===== src/rtl/key_loader.sv =====
// Cipher key collector: assembles NK words from a valid/ready stream, commits
// them to o_key, then times a settle window before flagging round keys usable.
module key_loader #(
    parameter int unsigned WORD   = 32,
    parameter int unsigned NK     = 4,
    parameter int unsigned SETTLE = 108
) (
    input  logic                 clk,
    input  logic                 rst,
    input  logic                 s_valid,
    output logic                 s_ready,
    input  logic [WORD-1:0]      s_data,
    input  logic                 s_last,
    output logic [WORD*NK-1:0]   o_key,
    output logic                 o_valid,
    output logic                 o_keys_ready,
    output logic                 o_err
);

    localparam int unsigned KW = WORD * NK;
    localparam int unsigned CW = $clog2(NK + 1);
    localparam int unsigned SW = (SETTLE > 1) ? $clog2(SETTLE) : 1;

    typedef enum logic [1:0] {
        ST_LOAD,
        ST_COMMIT,
        ST_SETTLE
    } state_t;

    state_t          state, state_nxt;
    logic [CW-1:0]   cnt, cnt_nxt;
    logic [SW-1:0]   scnt, scnt_nxt;
    logic [WORD-1:0] kbuf     [NK];
    logic [WORD-1:0] kbuf_nxt [NK];
    logic [KW-1:0]   key_nxt;
    logic [KW-1:0]   assembled;
    logic            valid_nxt, ready_nxt, err_nxt;
    logic            beat, last_slot, good, bad, final_beat;

    // Ready depends only on registered state so it never loops back through s_valid.
    assign s_ready    = (cnt < CW'(NK)) && (state != ST_COMMIT);
    assign beat       = s_valid && s_ready;
    assign last_slot  = (cnt == CW'(NK - 1));
    assign good       = beat && (s_last == last_slot);
    assign bad        = beat && (s_last != last_slot);
    assign final_beat = good && last_slot;

    // Key image as it would look if committed this cycle (final beat bypasses the buffer).
    always_comb begin
        assembled = '0;
        for (int i = 0; i < int'(NK); i++) begin
            assembled[(int'(NK) - 1 - i) * int'(WORD) +: WORD] = kbuf[i];
        end
        if (final_beat) begin
            assembled[WORD-1:0] = s_data;
        end
    end

    // Next-state and next-output logic.
    always_comb begin
        state_nxt = state;
        cnt_nxt   = cnt;
        scnt_nxt  = scnt;
        kbuf_nxt  = kbuf;
        key_nxt   = o_key;
        valid_nxt = 1'b0;
        ready_nxt = o_keys_ready;
        err_nxt   = 1'b0;

        if (good) begin
            for (int i = 0; i < int'(NK); i++) begin
                if (cnt == CW'(i)) begin
                    kbuf_nxt[i] = s_data;
                end
            end
            cnt_nxt = cnt + CW'(1);
        end
        if (bad) begin
            cnt_nxt = '0;
            err_nxt = 1'b1;
        end

        case (state)
            ST_LOAD: begin
                if ((cnt == CW'(NK)) || final_beat) begin
                    state_nxt = ST_COMMIT;
                    key_nxt   = assembled;
                    cnt_nxt   = '0;
                    ready_nxt = 1'b0;
                    valid_nxt = 1'b1;
                end
            end
            ST_COMMIT: begin
                if (SETTLE > 0) begin
                    state_nxt = ST_SETTLE;
                    scnt_nxt  = SW'(SETTLE - 1);
                end else begin
                    state_nxt = ST_LOAD;
                    ready_nxt = 1'b1;
                end
            end
            ST_SETTLE: begin
                if (scnt == '0) begin
                    state_nxt = ST_LOAD;
                    ready_nxt = 1'b1;
                end else begin
                    scnt_nxt = scnt - SW'(1);
                end
            end
            default: begin
                state_nxt = ST_LOAD;
            end
        endcase
    end

    // State and output registers; reset wins over any beat in the same cycle.
    always_ff @(posedge clk) begin
        if (!rst) begin
            state        <= ST_LOAD;
            cnt          <= '0;
            scnt         <= '0;
            o_key        <= '0;
            o_valid      <= 1'b0;
            o_keys_ready <= 1'b0;
            o_err        <= 1'b0;
            for (int i = 0; i < int'(NK); i++) begin
                kbuf[i] <= '0;
            end
        end else begin
            state        <= state_nxt;
            cnt          <= cnt_nxt;
            scnt         <= scnt_nxt;
            o_key        <= key_nxt;
            o_valid      <= valid_nxt;
            o_keys_ready <= ready_nxt;
            o_err        <= err_nxt;
            for (int i = 0; i < int'(NK); i++) begin
                kbuf[i] <= kbuf_nxt[i];
            end
        end
    end

endmodule


===== config.mk =====
export PLATFORM = ihp-sg13g2
export DESIGN_NAME = key_loader
export DESIGN_NICKNAME = d
export VERILOG_FILES = /design/src/rtl/key_loader.sv
export SDC_FILE = /design/constraint.sdc
export NUM_CORES = 1
export LEC_CHECK = 0
export BUFFER_PORTS_ARGS = -buffer_cell sg13g2_buf_1
export CORE_UTILIZATION = 60
export CTS_BUF_LIST = sg13g2_buf_8 sg13g2_buf_16
export DETAILED_ROUTE_END_ITERATION = 12
export GPL_TIMING_DRIVEN = 0
export PLACE_DENSITY = 0.85
export SYNTH_ARGS = -nofsm -noshare
export SYNTH_HDL_FRONTEND = slang
export SYNTH_SLANG_ARGS = --single-unit

===== constraint.sdc =====
create_clock -name clk -period 3.2 [get_ports clk]
set_input_delay 0.64 -clock clk [delete_from_list [all_inputs] [get_ports clk]]
set_output_delay 0.64 -clock clk [all_outputs]
set_load 0.1 [all_outputs]

==> results.yml <==
cells_and_area:
  num_antenna_cells: 0
  finalNetCount: 1793
  drive_gt1_share_pct: 5.11
  instances_no_fill: 1762
  area.growth.synth_to_final_pct: 25.1
clock_tree:
  clk_latency_ns: 0.31
  clock-root-buffer: "buf_8"
  cts_sinks: 271
  h-tree-depth: 3
  tritoncts: "done"
  cts_setup_buffers: 0
  clkTransAtPathRegs_ns: 0.03
  ctsHoldBuffers: 0
  cts.repair.resized: 0
  cts_buffers: 43
  cts.path.max_buffers: 3
synth:
  ys_ff_latch: 271
  yosysMostFrequentCell: "and2_1"
  syn_area_um2: 23300
  synth_comb_area_leader: "simple AND/OR/NAND/NOR gates"
  syn_area_per_cell_um2: 19.6
  muxShareOfSynthArea_pct: 12.5
  synth_top_area_share_pct: 57.1
  synth_compound_area_share_pct: 6.58
  synth_common_cells: "288 x and2_1, 271 x dfrbpq_1, 160 x mux2_1, 104 x a21oi_1, 103 x nand2_1"
  synth_top_area_cell: "dfrbpq_1"
  synth_simple_gate_area_share_pct: 18.9
  ys_warn_count: 1
  synth_xor_area_share_pct: 0.0624
  ys_types: 27
  synth_cells: 1188
  synth_seq_area_share_pct: 57.1
  ys.flop_type: "dfrbpq_1"
  netlist_top_cells_area: "dfrbpq_1 57%, mux2_1 12%, and2_1 11%, a21oi_1 4.1%, nand2_1 3.2%"
floorplanning:
  fp.dieH_um: 232
  die_w_um: 232
  num_rows: 51
  tap_cells: 0
  fp.dieArea_um2: 53800
  core_um2: 37800
  start_util_pct: 61.5
  ioPinCount: 168
global_route:
  antenna_found_initial: 0
  grt_max_degree: 11
  globalRouteOverflowTotal: 0
  grt_pass1_wl_mm: 75.2
  grtUsageTotal_pct: 12.2
  grt_pass1_vias: 10000
placed_design:
  numPlacedInstances: 1711
  hpwlAfterDp_mm: 39.4
  gp_congestion: 0.522
  portBuffers: 166
setup_path:
  cp_common_cell: "buf_1"
  worst-path-buf-inv: 8
  rr_startpoint: "cnt[0]"
  worstSetupStartpoint: "cnt[0]"
  path_cells: "buf_8, buf_1, or3_1, buf_1, a21o_1, buf_4, buf_16, buf_1, buf_16, buf_1, mux2_1"
  cp.arrival_ns: 2.42
  crit_path_max_incr_delay_ns: 0.36
  r2r_slack_ns: 0.96
  setup.worst_path.start_class: "flip-flop"
  worstPathRequired_ns: 3.39
  crit_fanout: 8
  path_class: "reg -> reg"
  end_kind: "flip-flop"
  critPathTopFamily: "buffers and inverters"
  slowest_stage: "buf_1"
  worst_r2r_path_depth: 11
  crit_cells: 11
pwr:
  p_leak_nw: 745
  p_switching_mw: 1.17
  switching_share_pct: 14.9
  seqPwrFrac_pct: 58.7
  ir_drop_v: 0.00439
  powerDensity_nw_per_um2: 271
  combPwrFrac_pct: 2.9
  power.internal_mw: 6.71
  clockPowerShare_pct: 38.4
sta:
  tns_ns: 0
  rsz0062_at_grt: "false"
  max_freq_ghz: 0.447
  drv_fanout: 0
  relSlewSlack_pct: 79.4
  timing.final.crit_share_pct: 69.9
  max_slew.worst_pin.slew_ns: 0.516
  maxSlewViolCount: 0
  setup_viol: 0
  period_needed_ns: 2.24
  hold_violations: 0
  clock_skew_ns: 0.00724
routing:
  wl_per_cell_um: 28.2
  dr.pass1.iters: 7
  via_per_inst: 5.58
  wirelength_mm: 49.8
  drtAntennaViolNets: 0
  first_iter_violations: 630
  vias: 9834
  drc_errors: 0
hold_path:
  hold_class: "reg -> reg"
  holdPathStages: 2
  hold_start: "kbuf[28]"
status:
  status: "finished clean"
run:
  drv_cap: 0
[per-stage QoR]
stage	worst slack (ns)	area (um2)	hold WS [ns]	power [mW]	utilization (%)
after floorplan	1.58	25200	0.278	4.80	-
after global placement	1.32	26400	0.288	4.87	69.8
after detailed placement	0.732	27100	0.294	4.89	71.5
after CTS	1.01	29100	0.301	7.88	76.9
after global routing	0.840	29100	0.319	8.03	76.9
final	0.964	29100	0.302	7.89	76.9
[metal layers]
layer / wire length (um) / vias up / global-route usage (%) / part of all wire, %
Metal1: - / 5102 / - / -
Metal2: 26600 / 4481 / 31.1 / 53
Metal3: 21600 / 251 / 18.6 / 43
Metal4: 1570 / 0 / 0.284 / 3.1
Metal5: 0 / - / 0 / 0
[worst min-delay path: stages, from the launching register on]
cell      delay [ns]
dfrbpq_1        0.18
nand2_1         0.04
a21oi_1         0.05
[power groups by stage]
| stage | logic [mW] | clock network, mW | registers [mW] |
|---|---|---|---|
| floorplan | 0.132 | 0 | 4.67 |
| global placement | 0.198 | 0 | 4.67 |
| detailed placement | 0.218 | 0 | 4.67 |
| CTS | 0.220 | 3.03 | 4.63 |
| global route | 0.253 | 3.15 | 4.63 |
| finish | 0.229 | 3.03 | 4.63 |
[cells by family after synthesis]
kind of cell | after synthesis
XOR/XNOR | 1
multiplexers | 160
buffers and inverters | 104
AND/OR/NAND/NOR | 503
AO/OA/AOI/OAI | 148
flip-flops | 271
other | 1
[cell type report]
cell class | count | area (um2)
inverter | 3 | 16.3
sequential | 271 | 13300
buffer | 101 | 1110
clock buffer | 49 | 2030
multi-input combinational | 812 | 8860
timing repair buffer | 254 | 1840
clock inverter | 1 | 5.44
tie | 271 | 1970
fill | 1534 | 8740
[sequential cells by signal (all words and copies together) (netlist names)]
name,count
o_valid,1
o_err,1
cnt,3
o_key,128
o_keys_ready,1
state,2
scnt,7
assembled,96
kbuf,32
[cell usage in the layout, fill, tap and decap left out, drive strengths merged]
master | synthesis | routed
or4 | 2 | 2
nor3 | 3 | 3
tiehi | 1 | 271
nand2b | 39 | 39
xnor2 | 1 | 1
nor4 | 7 | 7
o21ai | 9 | 9
and2 | 288 | 288
nor2 | 17 | 17
inv | 3 | 4
nor2b | 3 | 3
or2 | 2 | 2
a221oi | 34 | 34
a21oi | 104 | 104
nand2 | 103 | 103
buf | 101 | 404
nand3b | 4 | 4
or3 | 1 | 1
nand3 | 34 | 34
a21o | 1 | 1
mux2 | 160 | 160
dfrbpq | 271 | 271
[worst paths after layout]
path | endpoint
max reg2reg | o_key[116]
min reg2reg | kbuf[28]
max | o_key[116]
min | kbuf[28]
Note: power is estimated with default switching activity, not from simulation.
